==> src/rtl/multicycle_control_unit.sv <==
// Multi-cycle instruction sequencer (FETCH/DECODE/EXEC/MEM/WB) with memory timeout and retire counter.
// Optional feature macro: ILLEGAL_TRAP_EN (illegal opcodes lock the FSM in TRAP until reset).
module multicycle_control_unit #(
    parameter int TIMEOUT = 16,
    parameter int CNT_W   = 32
) (
    input  logic             clk,
    input  logic             rst_n,
    input  logic [5:0]       opcode,
    input  logic [9:0]       xox,
    input  logic [8:0]       xoxo,
    input  logic [1:0]       xods,
    input  logic             mem_ready,
    input  logic             cond_taken,
    output logic             IMemRead,
    output logic             IRWrite,
    output logic             PCWrite,
    output logic             RegRead,
    output logic             RegWrite,
    output logic             MemRead,
    output logic             MemWrite,
    output logic             Branch,
    output logic             mem_err,
    output logic             illegal,
    output logic [2:0]       state,
    output logic [CNT_W-1:0] retired
);

    typedef enum logic [2:0] {
        FETCH  = 3'd0,
        DECODE = 3'd1,
        EXEC   = 3'd2,
        MEM    = 3'd3,
        WB     = 3'd4,
        TRAP   = 3'd5
    } state_t;

    typedef enum logic [2:0] {
        C_ALU   = 3'd0,
        C_LOAD  = 3'd1,
        C_STORE = 3'd2,
        C_BRU   = 3'd3,
        C_BRC   = 3'd4,
        C_ILL   = 3'd5
    } cls_t;

    localparam int TW = (TIMEOUT > 1) ? $clog2(TIMEOUT + 1) : 1;
    localparam logic [TW-1:0] TLAST = (TIMEOUT > 0) ? TW'(TIMEOUT - 1) : '0;

    function automatic cls_t decode_class(input logic [5:0] op);
        cls_t c;
        case (op)
            6'd31, 6'd14, 6'd15, 6'd24, 6'd26, 6'd28: c = C_ALU;
            6'd58, 6'd32, 6'd34, 6'd40, 6'd42:        c = C_LOAD;
            6'd38, 6'd44, 6'd37, 6'd36, 6'd62:        c = C_STORE;
            6'd18:                                    c = C_BRU;
            6'd19:                                    c = C_BRC;
            default:                                  c = C_ILL;
        endcase
        return c;
    endfunction

    state_t        state_r, state_next_s;
    cls_t          cls_r, cls_dec_s;
    logic [TW-1:0] tcnt_r;
    logic [CNT_W-1:0] retired_r;
    logic          expire_s, retire_s, waiting_s;
    logic          unused_s;

    // Extended opcodes have no effect in this generation.
    assign unused_s  = ^{xox, xoxo, xods};
    assign cls_dec_s = decode_class(opcode);
    assign waiting_s = ((state_r == FETCH) || (state_r == MEM)) && !mem_ready;

    // Expiry: this waiting cycle is the TIMEOUT-th without mem_ready; ready in the same cycle wins.
    always_comb begin
        expire_s = 1'b0;
        if ((TIMEOUT != 0) && waiting_s && (tcnt_r == TLAST)) begin
            expire_s = 1'b1;
        end else begin
            expire_s = 1'b0;
        end
    end

    // Next-state and datapath enables.
    always_comb begin
        state_next_s = state_r;
        retire_s     = 1'b0;
        IMemRead     = 1'b0;
        IRWrite      = 1'b0;
        PCWrite      = 1'b0;
        RegRead      = 1'b0;
        RegWrite     = 1'b0;
        MemRead      = 1'b0;
        MemWrite     = 1'b0;
        Branch       = 1'b0;
        case (state_r)
            FETCH: begin
                IMemRead = 1'b1;
                if (mem_ready) begin
                    IRWrite      = 1'b1;
                    PCWrite      = 1'b1;
                    state_next_s = DECODE;
                end else begin
                    state_next_s = FETCH;
                end
            end
            DECODE: begin
                if ((cls_dec_s == C_BRU) || (cls_dec_s == C_ILL)) begin
                    RegRead = 1'b0;
                end else begin
                    RegRead = 1'b1;
                end
                if (cls_dec_s == C_ILL) begin
`ifdef ILLEGAL_TRAP_EN
                    state_next_s = TRAP;
`else
                    state_next_s = FETCH;
                    retire_s     = 1'b1;
`endif
                end else begin
                    state_next_s = EXEC;
                end
            end
            EXEC: begin
                case (cls_r)
                    C_BRU: begin
                        Branch       = 1'b1;
                        PCWrite      = 1'b1;
                        state_next_s = FETCH;
                        retire_s     = 1'b1;
                    end
                    C_BRC: begin
                        Branch       = 1'b1;
                        PCWrite      = cond_taken;
                        state_next_s = FETCH;
                        retire_s     = 1'b1;
                    end
                    C_ALU:   state_next_s = WB;
                    C_LOAD:  state_next_s = MEM;
                    C_STORE: state_next_s = MEM;
                    default: state_next_s = FETCH;
                endcase
            end
            MEM: begin
                if (cls_r == C_LOAD) begin
                    MemRead = 1'b1;
                end else begin
                    MemWrite = 1'b1;
                end
                if (mem_ready) begin
                    if (cls_r == C_LOAD) begin
                        state_next_s = WB;
                    end else begin
                        state_next_s = FETCH;
                        retire_s     = 1'b1;
                    end
                end else if (expire_s) begin
                    state_next_s = FETCH;
                end else begin
                    state_next_s = MEM;
                end
            end
            WB: begin
                RegWrite     = 1'b1;
                state_next_s = FETCH;
                retire_s     = 1'b1;
            end
            TRAP: begin
`ifdef ILLEGAL_TRAP_EN
                state_next_s = TRAP;
`else
                state_next_s = FETCH;
`endif
            end
            default: state_next_s = FETCH;
        endcase
    end

    // State, class, timeout counter and retire counter registers.
    always_ff @(posedge clk or negedge rst_n) begin
        if (!rst_n) begin
            state_r   <= FETCH;
            cls_r     <= C_ILL;
            tcnt_r    <= '0;
            retired_r <= '0;
        end else begin
            state_r <= state_next_s;
            if (state_r == DECODE) begin
                cls_r <= cls_dec_s;
            end else begin
                cls_r <= cls_r;
            end
            if (waiting_s && !expire_s) begin
                tcnt_r <= tcnt_r + TW'(1);
            end else begin
                tcnt_r <= '0;
            end
            if (retire_s) begin
                retired_r <= retired_r + CNT_W'(1);
            end else begin
                retired_r <= retired_r;
            end
        end
    end

    assign mem_err = expire_s;
    assign state   = state_r;
    assign retired = retired_r;
`ifdef ILLEGAL_TRAP_EN
    assign illegal = (state_r == TRAP);
`else
    assign illegal = 1'b0;
`endif

endmodule

==> config.mk <==
export PLATFORM = ihp-sg13g2
export DESIGN_NAME = multicycle_control_unit
export DESIGN_NICKNAME = d
export VERILOG_FILES = /design/src/rtl/multicycle_control_unit.sv
export SDC_FILE = /design/constraint.sdc
export NUM_CORES = 1
export LEC_CHECK = 0
export BUFFER_PORTS_ARGS = -buffer_cell sg13g2_buf_2
export CAP_MARGIN = 10
export CELL_PAD_IN_SITES_DETAIL_PLACEMENT = 1
export CELL_PAD_IN_SITES_GLOBAL_PLACEMENT = 2
export CORE_MARGIN = 17
export CORE_UTILIZATION = 31
export DETAILED_ROUTE_END_ITERATION = 16
export PLACE_DENSITY_LB_ADDON = 0.15
export SYNTH_ARGS = -nofsm -noshare
export SYNTH_HDL_FRONTEND = slang
export SYNTH_SLANG_ARGS = --single-unit
==> constraint.sdc <==
create_clock -name clk -period 1.36 [get_ports clk]
set_input_delay 0 -clock clk [delete_from_list [all_inputs] [get_ports clk]]
set_output_delay 0 -clock clk [all_outputs]
set_load 0.02 [all_outputs]
; ---- Yosys cells after proc, flatten, opt, wreduce, memory -nomap -nowiden
; Memories as Yosys holds them, arrays and structs flattened.
; Index checks and enable logic that the tools add are counted.
[word_totals]
regBits = 43
mem_bits_ro = 192
in_bits = 31
output_inout_bits = 45
word_cells = 55
n_memories = 1
[memory_table]
columns = name, depth, width, read_ports, rd_clocked_by_memory_dff, wr, line_no
row1 = (name not given), 64, 3, 1, 0, 0, 52  ; case (op)
[classes]
add_sub_neg = 2
n_eq_ne = 11
muxes = 26
reduce_logical = 11
[ops]
columns = cell, n
row1 = adder 32 x 1 -> 32 bit (second input constant), 1
row2 = two-way mux 1 bit, 16
row3 = == test 3 x 2 -> 1 bit (second input constant), 5
row4 = one-hot mux 3 bit (4 select lines), 1
row5 = == test 3 bit (second input constant), 3
row6 = == test 3 x 1 -> 1 bit (second input constant), 2
row7 = zero test 3 bit, 2
row8 = two-way mux 3 bit, 2
row9 = one-hot mux 3 bit (2 select lines), 1
row10 = adder 5 x 1 -> 5 bit (second input constant), 1
row11 = == test 5 x 4 -> 1 bit (second input constant), 1
row12 = two-way mux 5 bit, 1
row13 = two-way mux 2 bit, 2
row14 = one-hot mux 1 bit (2 select lines), 2
row15 = one-hot mux 1 bit (4 select lines), 1
row16 = OR reduction 2 bit, 2
row17 = logical AND 1 bit, 3
row18 = zero test 1 bit, 2
row19 = logical OR 1 bit, 2

; ---- Longest topological paths before layout
; Gate-level depths: netlist (run 1).
[logic_depth]
depth_word = 8
ltp_mapped = 9
ltp_nobuf = 6

; ---- Worst setup path before layout (run 1)
; No wires, ideal clock.
[synth_timing]
kind = reg-to-reg
startpoint = register state_r[1] (netlist: state[1])
endpoint = register retired_r[20] (netlist: retired[20])
setup_time_ps = 125
t_arrival_ps = 1359
t_required_ps = 1235
slack_ps = -124
path_stages_with_launch = 8
path_buffers = 2
synth_period_minus_slack_ps = 1484
path_cell_list = dfrbpq_1 nand2b_1 nor3_1 a221oi_1 buf_2 buf_8 nor4_1 xor2_1
[synth_between]
elab_chain_cells = 2
elab_cells_between_ends = 5
classes_between = 4 x eq/ne / 1 x mux
[synth_rtl]
columns = element, line_no
row1 = "start, declared", 63  ; state_t state_r, state_next_s;
row2 = "start signal, assigned", 188  ; state_r <= state_next_s;
row3 = == test 3 bit (tied with other cells), 97  ; case (state_r)
row4 = one-hot mux 1 bit (4 select lines) (*), 97
row5 = "end signal, assigned", 200  ; retired_r <= retired_r + CNT_W'(1);
row6 = "end signal, assigned", 202  ; retired_r <= retired_r;
row7 = "end, declared", 66  ; logic [CNT_W-1:0] retired_r;
; Mark *: on every way between the ends. The rest lies on a longest branch, timed or not.
; A chain may end at the register's enable or synchronous reset.

; ---- Worst setup path after layout (run 1)
[layout_timing]
startpoint = register retired_r[9] (netlist: retired[9])
endpoint = register retired_r[31] (netlist: retired[31])
[layout_between]
elab_chain_cells = 1
[layout_rtl]
columns = element, line_no
row1 = adder 32 x 1 -> 32 bit, 200
; Every way passes these cells.

==> results of run 1 <==
-- timing repair --
action                                  CTS  global route
setup buffers                             0             6
resized for setup                         6            18
pin swaps                                 2            10
endpoints found under the setup margin   18            28
endpoints found under the hold margin     4             0
hold buffers                              2             0
-- cell usage in the layout (no fill, tap or decap), drive strengths merged, types with 3 or more instances in the layout --
| master | n |
|---|---|
| or3 | 3 |
| a21oi | 9 |
| nor3 | 18 |
| dfrbpq | 43 |
| xnor2 | 18 |
| nand3b | 3 |
| buf | 120 |
| nor2 | 18 |
| o21ai | 12 |
| xor2 | 18 |
| nand2b | 7 |
| nand4 | 4 |
| inv | 23 |
| nand2 | 18 |
| nor4 | 17 |
| a21o | 4 |
| nand3 | 8 |
| nor2b | 6 |
| and2 | 6 |
| mux2 | 3 |
-- metal layers --
metal	track usage [%]	wire (um)	up-vias
Metal1	-	-	1116
Metal2	13.5	4800	847
Metal3	8.11	3760	14
Metal4	0	71	0
Metal5	0	0	-
-- worst paths after layout --
| path | endpoint | slack, ns | cells after the start |
|---|---|---|---|
| min in group asynchronous | retired[13] | 0.36 | 2 |
| min reg2reg | retired[31] | 0.28 | 1 |
| max reg2reg | retired[31] | 0.04 | 7 |
| max | retired[31] | 0.04 | 7 |
| max in group asynchronous | retired[3] | 0.56 | 4 |
| min | cls_r[1] | 0.1 | 4 |
-- report_power, final --
part	total, mW	internal, mW	switching (mW)
sequential	2.14	2.01	0.125
combinational	1.18	0.536	0.644
clock	0.569	0.271	0.298
total	3.89	2.82	1.07
-- layout make-up --
| class | count | area [sq um] |
|---|---|---|
| clock buffer | 11 | 145 |
| clock inverter | 5 | 27.2 |
| fill | 949 | 7860 |
| inverter | 18 | 103 |
| multi-input combinational | 179 | 2100 |
| sequential | 43 | 2120 |
| tie | 1 | 7.26 |
| timing repair buffer | 111 | 976 |
-- worst register-to-register path: stages, from the launching register on --
cell and delay (ns):
dfrbpq_1 0.19, and4_1 0.19, nand3_1 0.11, or3_1 0.19, buf_2 0.14, buf_1 0.11, nor4_2 0.14, xor2_1 0.13
-- logic make-up (layout without fill, tap and decap cells) --
group / count (synthesis) / in the layout
buf+inv: 30 / 145
mux: 3 / 3
other cells: 1 / 1
xor+xnor: 36 / 36
simple gates: 112 / 112
flops: 43 / 43
compound gates: 28 / 28
-- through the flow --
| step | total power, mW | worst slack [ns] | utilization [%] | area (sq um) |
|---|---|---|---|---|
| 5_1_grt | 4.11 | -0.0667 | 41.0 | 5470 |
| 3_3_place_gp | 3.27 | 0.00267 | 38.0 | 5070 |
| 6_report | 3.89 | 0.0365 | 41.0 | 5470 |
| 4_1_cts | 3.89 | 0.00194 | 39.9 | 5310 |
| 3_5_place_dp | 3.29 | -0.0227 | 38.0 | 5070 |
| 2_1_floorplan | 2.82 | 0.00420 | - | 4330 |
-- synth_stat cells (6+ instances only) --
| master | n |
|---|---|
| a21oi_1 | 9 |
| and2_1 | 6 |
| dfrbpq_1 | 43 |
| inv_1 | 17 |
| nand2_1 | 17 |
| nand2b_1 | 7 |
| nand3_1 | 8 |
| nor2_1 | 18 |
| nor2b_1 | 6 |
| nor3_1 | 17 |
| nor4_1 | 12 |
| o21ai_1 | 12 |
| xnor2_1 | 18 |
| xor2_1 | 18 |
-- registers in the layout (all words and copies together) (netlist names) --
register,cells
cls_r,3
state,3
retired,32
tcnt_r,5
==> out/qor.csv, run 1 <==
stage,metric,value,unit
timing,RSZ-0062 raised after global routing,yes,
critical_path,CP cell instances,and4_1 -> nand3_1 -> or3_1 -> buf_2 -> buf_1 -> nor4_2 -> xor2_1,
grt,gr usage total,5.25,%
grt,total gr overflow,0,
grt,largest net degree at the start of global routing,9,
floorplanning,core area,0.0133,sq mm
timing,final slew viol count,0,
timing,Tcrit/Tclk final,97.3,%
critical_path,CP Data Arrival Time,1.43,ns
critical_path,critical path buffer and inverter count,2,
logic_synthesis,"Avg Cell Area, Syn",17.0,sq um
power_and_ir_drop,total power divided by cell area,710,mW/mm^2
critical_path,"Slowest-stage cell, CP",dfrbpq_1,
logic_synthesis,Ys Warns,1,
detailed_routing,Routed wire per std cell,23.5,um
critical_path,Critical Path RT,1.47,ns
critical_path,worst flop-to-flop path startpoint,retired[9],
timing,fin crit period,1.32,ns
logic_synthesis,dominant cell type by area after synthesis,dfrbpq_1,
clock_network,root buf cell,buf_4,
floorplanning,Tapcell Cnt,0,
logic_synthesis,Post-Syn Area,0.00431,sq mm
logic_synthesis,"Top FF cell, synth",dfrbpq_1,
finish,Area Overhead vs Synth,26.9,%
finish,diode count,0,
critical_path,CP startpoint kind,register,
timing,max-fanout violation count,0,
clock_network,CTS buffer count,9,
detailed_routing,post-route ant nets,0,
timing,Least-Margin Pin Slew,0.326,ns
clock_network,Clock Tree Buf Depth,2,
logic_synthesis,"FF+latch count, synth",43,
power_and_ir_drop,Max VDD drop,5.58,mV
floorplanning,Die X,152,um
logic_synthesis,Synth top area share,48.8,%
timing,count of final setup violators,0,
min_path,Worst Hold Launch,opcode[0],
run_status,status,"finished, final reports clean",
grt,vias in the first global route,2198,
critical_path,Setup crit start,retired[9],
logic_synthesis,cells after synthesis,253,
timing,setup TNS,0,ns
logic_synthesis,largest family of logic cells by synthesized area,simple AND/OR/NAND/NOR gates,
clock_network,CTS sink count,43,
finish,fraction of layout cells with a size suffix above 1,28.3,%
timing,worst hold slack,0.0970,ns
grt,first-pass GRT wire length,13900,um
power_and_ir_drop,leakage power,485,nW
placement,placed cell count,344,
timing,final hold vios,0,
logic_synthesis,multiplexer share of the synthesized area,1.26,%
placement,IO Port Bufs,53,
grt,initial antenna violation count,0,
logic_synthesis,post-synthesis cell type count,33,
floorplanning,starting density of the core,32.3,%
finish,final non-filler cell total,368,
detailed_routing,total wire length,8640,um
placement,RePlAce Congestion,0.502,
placement,HPWL Detailed,6800,um
logic_synthesis,"Seq/Total Area, Yosys",48.8,%
timing,clk_skew,0.00560,ns
detailed_routing,initial drt markers,86,
critical_path,"Max FO, Critical Path",8,
floorplanning,Die ar.,0.0231,sq mm
finish,Layout Nets,394,
logic_synthesis,complex-gate fraction of the synthesized area,6.44,%
logic_synthesis,XOR/XNOR Fraction of Synth Area,12.1,%
critical_path,"CP delay by family, top",simple AND/OR/NAND/NOR gates,
timing,Worst slew margin,87.0,%
floorplanning,I/O pin count,76,
clock_network,register clock-pin slew on the reported worst setup and hold paths,0.05,ns
detailed_routing,vias per std cell,5.37,
logic_synthesis,synthesized net count,284,
detailed_routing,drt pass-1 iters,4,
logic_synthesis,ranking of synthesized cells by area,"dfrbpq_1 49%, xnor2_1 6.1%, xor2_1 6.1%",
timing,FMAX,0.756,GHz
detailed_routing,Vias,1977,
floorplanning,die height,152,um
min_path,hold crit path type,input port to register,
detailed_routing,Remaining DRCs,0,
logic_synthesis,simple-gate share of the synthesized area,25.3,%
clock_network,CTS tree,done,
run,max cap viols,0,
clock_network,CTS H-tree lvls,3,
floorplanning,row count,30,
critical_path,"Largest stage delay, worst path",0.19,ns
critical_path,CP Class,register to register,
critical_path,Crit. End Element,register,
clock_network,Skew-Pair Late Insertion Delay,0.23,ns
Note: power is estimated with default switching activity, not from simulation.
==> run 2, diff against run 1 <==
--- a/config.mk
+++ b/config.mk
@@ -6,10 +6,9 @@
 export NUM_CORES = 1
 export LEC_CHECK = 0
 export BUFFER_PORTS_ARGS = -buffer_cell sg13g2_buf_2
-export CAP_MARGIN = 10
 export CELL_PAD_IN_SITES_DETAIL_PLACEMENT = 1
 export CELL_PAD_IN_SITES_GLOBAL_PLACEMENT = 2
-export CORE_MARGIN = 17
+export CORE_MARGIN = 20
 export CORE_UTILIZATION = 31
 export DETAILED_ROUTE_END_ITERATION = 16
 export PLACE_DENSITY_LB_ADDON = 0.15
==> out/qor.csv, run 2 (same netlist as run 1, synthesis figures left out) <==
stage,metric,value,unit,change
timing,Worst slew margin,88.8,%,was 87.0%
finish,most frequent cells in the layout,"62 x buf_1, 55 x buf_2, 38 x dfrbpq_1",,"was 58 x buf_2, 49 x buf_1, 37 x dfrbpq_1"
timing,fin crit period,1.35,ns,was 1.32 ns
finish,fraction of layout cells with a size suffix above 1,27.5,%,was 28.3%
floorplanning,core area,0.0133,sq mm,unchanged
power_and_ir_drop,Max VDD drop,8.52,mV,was 5.58 mV
critical_path,worst-case reg-to-reg path depth,7,,unchanged
placement,HPWL Detailed,7020,um,was 6800 um
critical_path,Crit. End Element,register,,unchanged
detailed_routing,top routing layer used,Metal3,,was Metal4
timing,Tcrit/Tclk final,99.2,%,was 97.3%
grt,first-pass GRT wire length,14000,um,was 13900 um
run,max cap viols,0,,unchanged
clock_network,Skew-Pair Late Insertion Delay,0.23,ns,about the same
detailed_routing,routed wl Metal4,0,um,was 71 um
timing,final slew viol count,0,,unchanged
critical_path,critical path buffer and inverter count,1,,was 2
timing,RSZ-0062 raised after global routing,yes,,unchanged
critical_path,worst flop-to-flop path startpoint,retired[6],,was retired[9]
detailed_routing,drt pass-1 iters,4,,unchanged
detailed_routing,Routed wire per std cell,23.6,um,was 23.5 um
floorplanning,die height,158,um,was 152 um
critical_path,"Largest stage delay, worst path",0.24,ns,was 0.19 ns
critical_path,Crit. path cell count,7,,unchanged
min_path,Worst Hold Launch,opcode[0],,unchanged
critical_path,"Slowest-stage cell, CP",or3_2,,was dfrbpq_1
clock_network,CTS tree,done,,unchanged
finish,diode count,0,,unchanged
finish,fin util,42.8,%,was 41.0%
min_path,Hold Path Depth,4,,unchanged
finish,flip-flop count of the largest register after layout,32,,unchanged
critical_path,"CP delay by family, top",simple AND/OR/NAND/NOR gates,,unchanged
grt,initial antenna violation count,0,,unchanged
run_status,status,"finished, final reports clean",,unchanged
power_and_ir_drop,clock share of power,13.7,%,was 14.7%
power_and_ir_drop,Reg power frac,51.6,%,was 55.0%
placement,placed cell count,343,,was 344
finish,fillers,950,,was 949
placement,IO Port Bufs,53,,unchanged
clock_network,register clock-pin slew on the reported worst setup and hold paths,0.05,ns,about the same
critical_path,CP Class,register to register,,unchanged
detailed_routing,Vias,2062,,was 1977
detailed_routing,post-route ant nets,0,,unchanged
power_and_ir_drop,Int Pwr,3.01,mW,was 2.82 mW
critical_path,FF-to-FF setup slack,0.01,ns,was 0.04 ns
detailed_routing,Remaining DRCs,0,,unchanged
critical_path,Setup crit start,retired[6],,was retired[9]
clock_network,CTS sink count,43,,unchanged
floorplanning,starting density of the core,32.3,%,unchanged
power_and_ir_drop,Sw Share,26.9,%,was 27.5%
finish,fin area,0.00571,sq mm,was 0.00547 sq mm
timing,FMAX,0.742,GHz,was 0.756 GHz
placement,Placed Area,0.00507,sq mm,about the same
finish,Layout Nets,408,,was 394
detailed_routing,Metal2 WL,5030,um,was 4800 um
clock_network,CTS H-tree lvls,3,,unchanged
finish,Area Overhead vs Synth,32.4,%,was 26.9%
finish,"most common cell after layout, fill and taps aside",buf_1,,was buf_2
min_path,hold crit path type,input port to register,,unchanged
critical_path,CP cell instances,and4_1 -> nand3_1 -> or3_1 -> or3_2 -> buf_1 -> nor4_2 -> xor2_1,,was and4_1 -> nand3_1 -> or3_1 -> buf_2 -> buf_1 -> nor4_2 -> xor2_1
floorplanning,Die ar.,0.0249,sq mm,was 0.0231 sq mm
placement,RePlAce Congestion,0.515,,was 0.502
floorplanning,row count,30,,unchanged
clock_network,Clock Tree Buf Depth,2,,unchanged
timing,count of final setup violators,0,,unchanged
critical_path,"Max FO, Critical Path",7,,was 8
grt,vias in the first global route,2199,,was 2198
clock_network,CTS buffer count,9,,unchanged
power_and_ir_drop,total power divided by cell area,722,mW/mm^2,was 710 mW/mm^2
clock_network,root buf cell,buf_4,,unchanged
critical_path,CP Data Arrival Time,1.45,ns,was 1.43 ns
timing,max-fanout violation count,0,,unchanged
floorplanning,I/O pin count,76,,unchanged
power_and_ir_drop,leakage power,471,nW,was 485 nW
floorplanning,Tapcell Cnt,0,,unchanged
floorplanning,Die X,158,um,was 152 um
finish,final non-filler cell total,382,,was 368
power_and_ir_drop,total net switching power,1.11,mW,was 1.07 mW
critical_path,Critical Path RT,1.46,ns,was 1.47 ns
detailed_routing,vias per std cell,5.40,,was 5.37
grt,largest net degree at the start of global routing,9,,unchanged
grt,total gr overflow,0,,unchanged
detailed_routing,total wire length,9030,um,was 8640 um
detailed_routing,initial drt markers,82,,was 86
power_and_ir_drop,Logic pwr share,34.7,%,was 30.4%
timing,Least-Margin Pin Slew,0.281,ns,was 0.326 ns
power_and_ir_drop,total power,4.12,mW,was 3.89 mW
detailed_routing,routed length on Metal3,4000,um,was 3760 um
grt,gr usage total,5.00,%,was 5.25%
critical_path,CP startpoint kind,register,,unchanged
timing,final hold vios,0,,unchanged
timing,clk_skew,0.00574,ns,was 0.00560 ns
run 2: cell types whose count changed in the layout (fill, tap and decap cells not counted):
cell      previous run  this run
dfrbpq_1            37        38
dfrbpq_2             6         5
buf_2               58        55
nand2b_1             7         6
buf_8                2         4
buf_16               0         3
buf_4               11        10
nand2b_2             0         1
buf_1               49        62
run 2: stage by stage:
| stage | setup slack (ns) | setup TNS (ns) | hold WS, ns |
|---|---|---|---|
| 6_report | 0.0115 | 0 | 0.0931 |
| 4_1_cts | 0.00242 | 0 | 0.0873 |
| 3_5_place_dp | -0.0712 | -0.804 | 0.219 |
| 3_3_place_gp | -0.0404 | -0.433 | 0.217 |
| 5_1_grt | -0.0811 | -0.573 | 0.104 |
| 2_1_floorplan | 0.00420 | 0 | 0.0970 |
run 2: final cells by class:
| class | count | area [sq um] | area share [%] |
|---|---|---|---|
| clock buffer | 11 | 145 | 2.54 |
| clock inverter | 5 | 27.2 | 0.476 |
| inverter | 18 | 103 | 1.81 |
| multi-input combinational | 179 | 2100 | 36.8 |
| sequential | 43 | 2120 | 37.0 |
| tie | 1 | 7.26 | 0.127 |
| timing repair buffer | 125 | 1210 | 21.2 |
run 2: power by group through the flow:
stage / registers [mW] / logic, mW / clock network [mW]
after floorplan: 2.27 / 0.547 / 0
after global routing: 2.15 / 1.56 / 0.638
after detailed placement: 2.15 / 1.15 / 0
after CTS: 2.13 / 1.19 / 0.591
final: 2.13 / 1.43 / 0.566
after global placement: 2.15 / 1.14 / 0
run 2: worst paths after layout:
| check | to |
|---|---|
| hold reg to reg | retired[31] |
| setup / recovery | retired[27] |
| setup reg to reg | retired[27] |
| hold / removal | cls_r[1] |
| max in group asynchronous | cls_r[0] |
| min in group asynchronous | retired[18] |
run 2: layer usage:
| layer | global-route usage, % | vias to the layer above |
|---|---|---|
| Metal5 | 0 | - |
| Metal4 | 0 | 0 |
| Metal3 | 7.80 | 0 |
| Metal2 | 12.8 | 918 |
| Metal1 | - | 1144 |
run 2: what timing repair did:
| action | in CTS | in global routing |
|---|---|---|
| hold buffers | 2 | 0 |
| setup buffers | 2 | 19 |
| pin swaps | 3 | 25 |
| gates resized for setup | 8 | 24 |
| setup endpoints to repair | 22 | 27 |
| endpoints found under the hold margin | 4 | 0 |
run 2: worst reg2reg max path, stage delays in order, from the launching register on:
cell and delay (ns):
dfrbpq_1 0.19, and4_1 0.18, nand3_1 0.11, or3_1 0.18, or3_2 0.24, buf_1 0.10, nor4_2 0.10, xor2_1 0.13
==> run 3, diff against run 2 <==
--- a/config.mk
+++ b/config.mk
@@ -6,12 +6,15 @@
 export NUM_CORES = 1
 export LEC_CHECK = 0
 export BUFFER_PORTS_ARGS = -buffer_cell sg13g2_buf_2
+export CAP_MARGIN = 20
 export CELL_PAD_IN_SITES_DETAIL_PLACEMENT = 1
 export CELL_PAD_IN_SITES_GLOBAL_PLACEMENT = 2
 export CORE_MARGIN = 20
 export CORE_UTILIZATION = 31
 export DETAILED_ROUTE_END_ITERATION = 16
+export MAX_ROUTING_LAYER = Metal4
 export PLACE_DENSITY_LB_ADDON = 0.15
+export SLEW_MARGIN = 20
 export SYNTH_ARGS = -nofsm -noshare
 export SYNTH_HDL_FRONTEND = slang
 export SYNTH_SLANG_ARGS = --single-unit
==> out/qor.csv, run 3 (same netlist as run 1, synthesis figures left out) <==
stage,metric,value,unit,change
timing,worst setup margin,0.0251,ns,was 0.0115 ns
clock_network,CTS H-tree lvls,3,,unchanged
timing,Tcrit/Tclk final,98.2,%,was 99.2%
detailed_routing,total wire length,9010,um,was 9030 um
grt,gr usage total,6.94,%,was 5.00%
floorplanning,Die X,158,um,unchanged
critical_path,CP Data Arrival Time,1.44,ns,was 1.45 ns
finish,diode count,0,,unchanged
placement,Setup WS pre-CTS,-0.0712,ns,unchanged
run,max cap viols,0,,unchanged
timing,Worst slew margin,88.2,%,was 88.8%
floorplanning,row count,30,,unchanged
critical_path,"CP delay by family, top",simple AND/OR/NAND/NOR gates,,unchanged
grt,vias in the first global route,2208,,was 2199
grt,largest net degree at the start of global routing,9,,unchanged
finish,Area Overhead vs Synth,31.5,%,was 32.4%
critical_path,critical path buffer and inverter count,1,,unchanged
clock_network,Clock Tree Buf Depth,2,,unchanged
placement,IO Port Bufs,53,,unchanged
timing,fin crit period,1.33,ns,was 1.35 ns
finish,most frequent cells in the layout,"61 x buf_1, 56 x buf_2, 37 x dfrbpq_1",,"was 62 x buf_1, 55 x buf_2, 38 x dfrbpq_1"
timing,Least-Margin Pin Slew,0.296,ns,was 0.281 ns
clock_network,Skew-Pair Late Insertion Delay,0.23,ns,about the same
floorplanning,core area,0.0133,sq mm,unchanged
critical_path,"Slowest-stage cell, CP",or3_2,,unchanged
grt,initial antenna violation count,0,,unchanged
timing,final slew viol count,0,,unchanged
grt,total gr overflow,0,,unchanged
timing,count of final setup violators,0,,unchanged
detailed_routing,initial drt markers,75,,was 82
clock_network,root buf cell,buf_4,,unchanged
critical_path,"Largest stage delay, worst path",0.24,ns,about the same
critical_path,CP Class,register to register,,unchanged
timing,max-fanout violation count,0,,unchanged
power_and_ir_drop,total power,4.05,mW,was 4.12 mW
floorplanning,starting density of the core,32.3,%,unchanged
detailed_routing,Vias,2038,,was 2062
critical_path,CP cell instances,and4_1 -> nand3_1 -> or3_1 -> or3_2 -> buf_1 -> nor4_2 -> xor2_1,,unchanged
placement,RePlAce Congestion,0.640,,was 0.515
run_status,status,"finished, final reports clean",,unchanged
finish,fin area,0.00567,sq mm,was 0.00571 sq mm
min_path,hold crit path type,input port to register,,unchanged
timing,RSZ-0062 raised after global routing,yes,,unchanged
finish,final non-filler cell total,382,,unchanged
clock_network,CTS sink count,43,,unchanged
floorplanning,I/O pin count,76,,unchanged
critical_path,Crit. End Element,register,,unchanged
power_and_ir_drop,total power divided by cell area,715,mW/mm^2,was 722 mW/mm^2
finish,fin util,42.5,%,was 42.8%
clock_network,register clock-pin slew on the reported worst setup and hold paths,0.05,ns,about the same
grt,first-pass GRT wire length,14000,um,about the same
finish,flip-flop count of the largest register after layout,32,,unchanged
detailed_routing,drt pass-1 iters,4,,unchanged
critical_path,"Max FO, Critical Path",7,,unchanged
timing,FMAX,0.749,GHz,was 0.742 GHz
clock_network,CTS tree,done,,unchanged
placement,HPWL Detailed,7020,um,unchanged
power_and_ir_drop,Max VDD drop,8.53,mV,was 8.52 mV
detailed_routing,post-route ant nets,0,,unchanged
detailed_routing,Remaining DRCs,0,,unchanged
finish,"most common cell after layout, fill and taps aside",buf_1,,unchanged
timing,final hold vios,0,,unchanged
timing,setup TNS,0,ns,unchanged
power_and_ir_drop,leakage power,473,nW,was 471 nW
placement,placed cell count,343,,unchanged
placement,Placed Area,0.00507,sq mm,unchanged
detailed_routing,vias per std cell,5.34,,was 5.40
floorplanning,die height,158,um,unchanged
floorplanning,Die ar.,0.0249,sq mm,unchanged
timing,clk_skew,0.00655,ns,was 0.00574 ns
finish,fraction of layout cells with a size suffix above 1,28.3,%,was 27.5%
finish,Layout Nets,408,,unchanged
clock_network,CTS buffer count,9,,unchanged
finish,fillers,950,,unchanged
detailed_routing,Routed wire per std cell,23.6,um,about the same
floorplanning,Tapcell Cnt,0,,unchanged
critical_path,CP startpoint kind,register,,unchanged
timing,worst hold slack,0.0907,ns,was 0.0931 ns
critical_path,Critical Path RT,1.46,ns,about the same
-- run 3: cell types whose count changed in the layout (fill, tap and decap cells not counted) --
cell,change
buf_16,-2
nor3_1,-1
buf_2,+1
nor3_2,+1
dfrbpq_1,-1
buf_1,-1
dfrbpq_2,+1
buf_4,+1
buf_8,+1
-- run 3: worst reg2reg max path, stage by stage, from the launching register on --
cell and delay (ns):
dfrbpq_1 0.19, and4_1 0.18, nand3_1 0.10, or3_1 0.17, or3_2 0.24, buf_1 0.10
nor4_2 0.10, xor2_1 0.13
-- run 3: path summary, 6_finish.rpt --
path                              from          end  slack, ns  depth (start not counted)
min in group asynchronous        rst_n  retired[18]       0.34                          2
max in group asynchronous        rst_n   retired[0]       0.56                          4
max                         retired[6]  retired[27]       0.03                          7
max reg2reg                 retired[6]  retired[27]       0.03                          7
min reg2reg                retired[31]  retired[31]       0.28                          1
min                          opcode[0]     cls_r[1]       0.09                          4
-- run 3: metal layers --
metal	vias up	wire [um]	share of wire (%)	GRT usage, %
Metal1	1142	-	-	-
Metal2	896	5050	56	12.6
Metal3	0	3960	44	7.95
Metal4	0	0	0	0
Metal5	-	0	0	-
-- run 3: layout make-up --
type                    count  area [sq um]  area share (%)
clock buffers              11           145            2.56
repair buffers            125          1160            20.5
clock inverters             5          27.2           0.480
multi-input cells         179          2110            37.2
inverters                  18           103            1.82
flip-flops and latches     43          2120            37.3
tie cells                   1          7.26           0.128
-- run 3: where the power goes --
part | switching (mW) | internal (mW)
sequential | 0.118 | 2.01
combinational | 0.686 | 0.672
clock | 0.296 | 0.271
total | 1.10 | 2.95
-- run 3: what timing repair did --
item | in CTS | in global routing
gates resized for setup | 8 | 24
hold buffers | 2 | 0
pin swaps | 3 | 19
endpoints found under the hold margin | 4 | 0
setup buffers | 2 | 19
endpoints found under the setup margin | 22 | 27
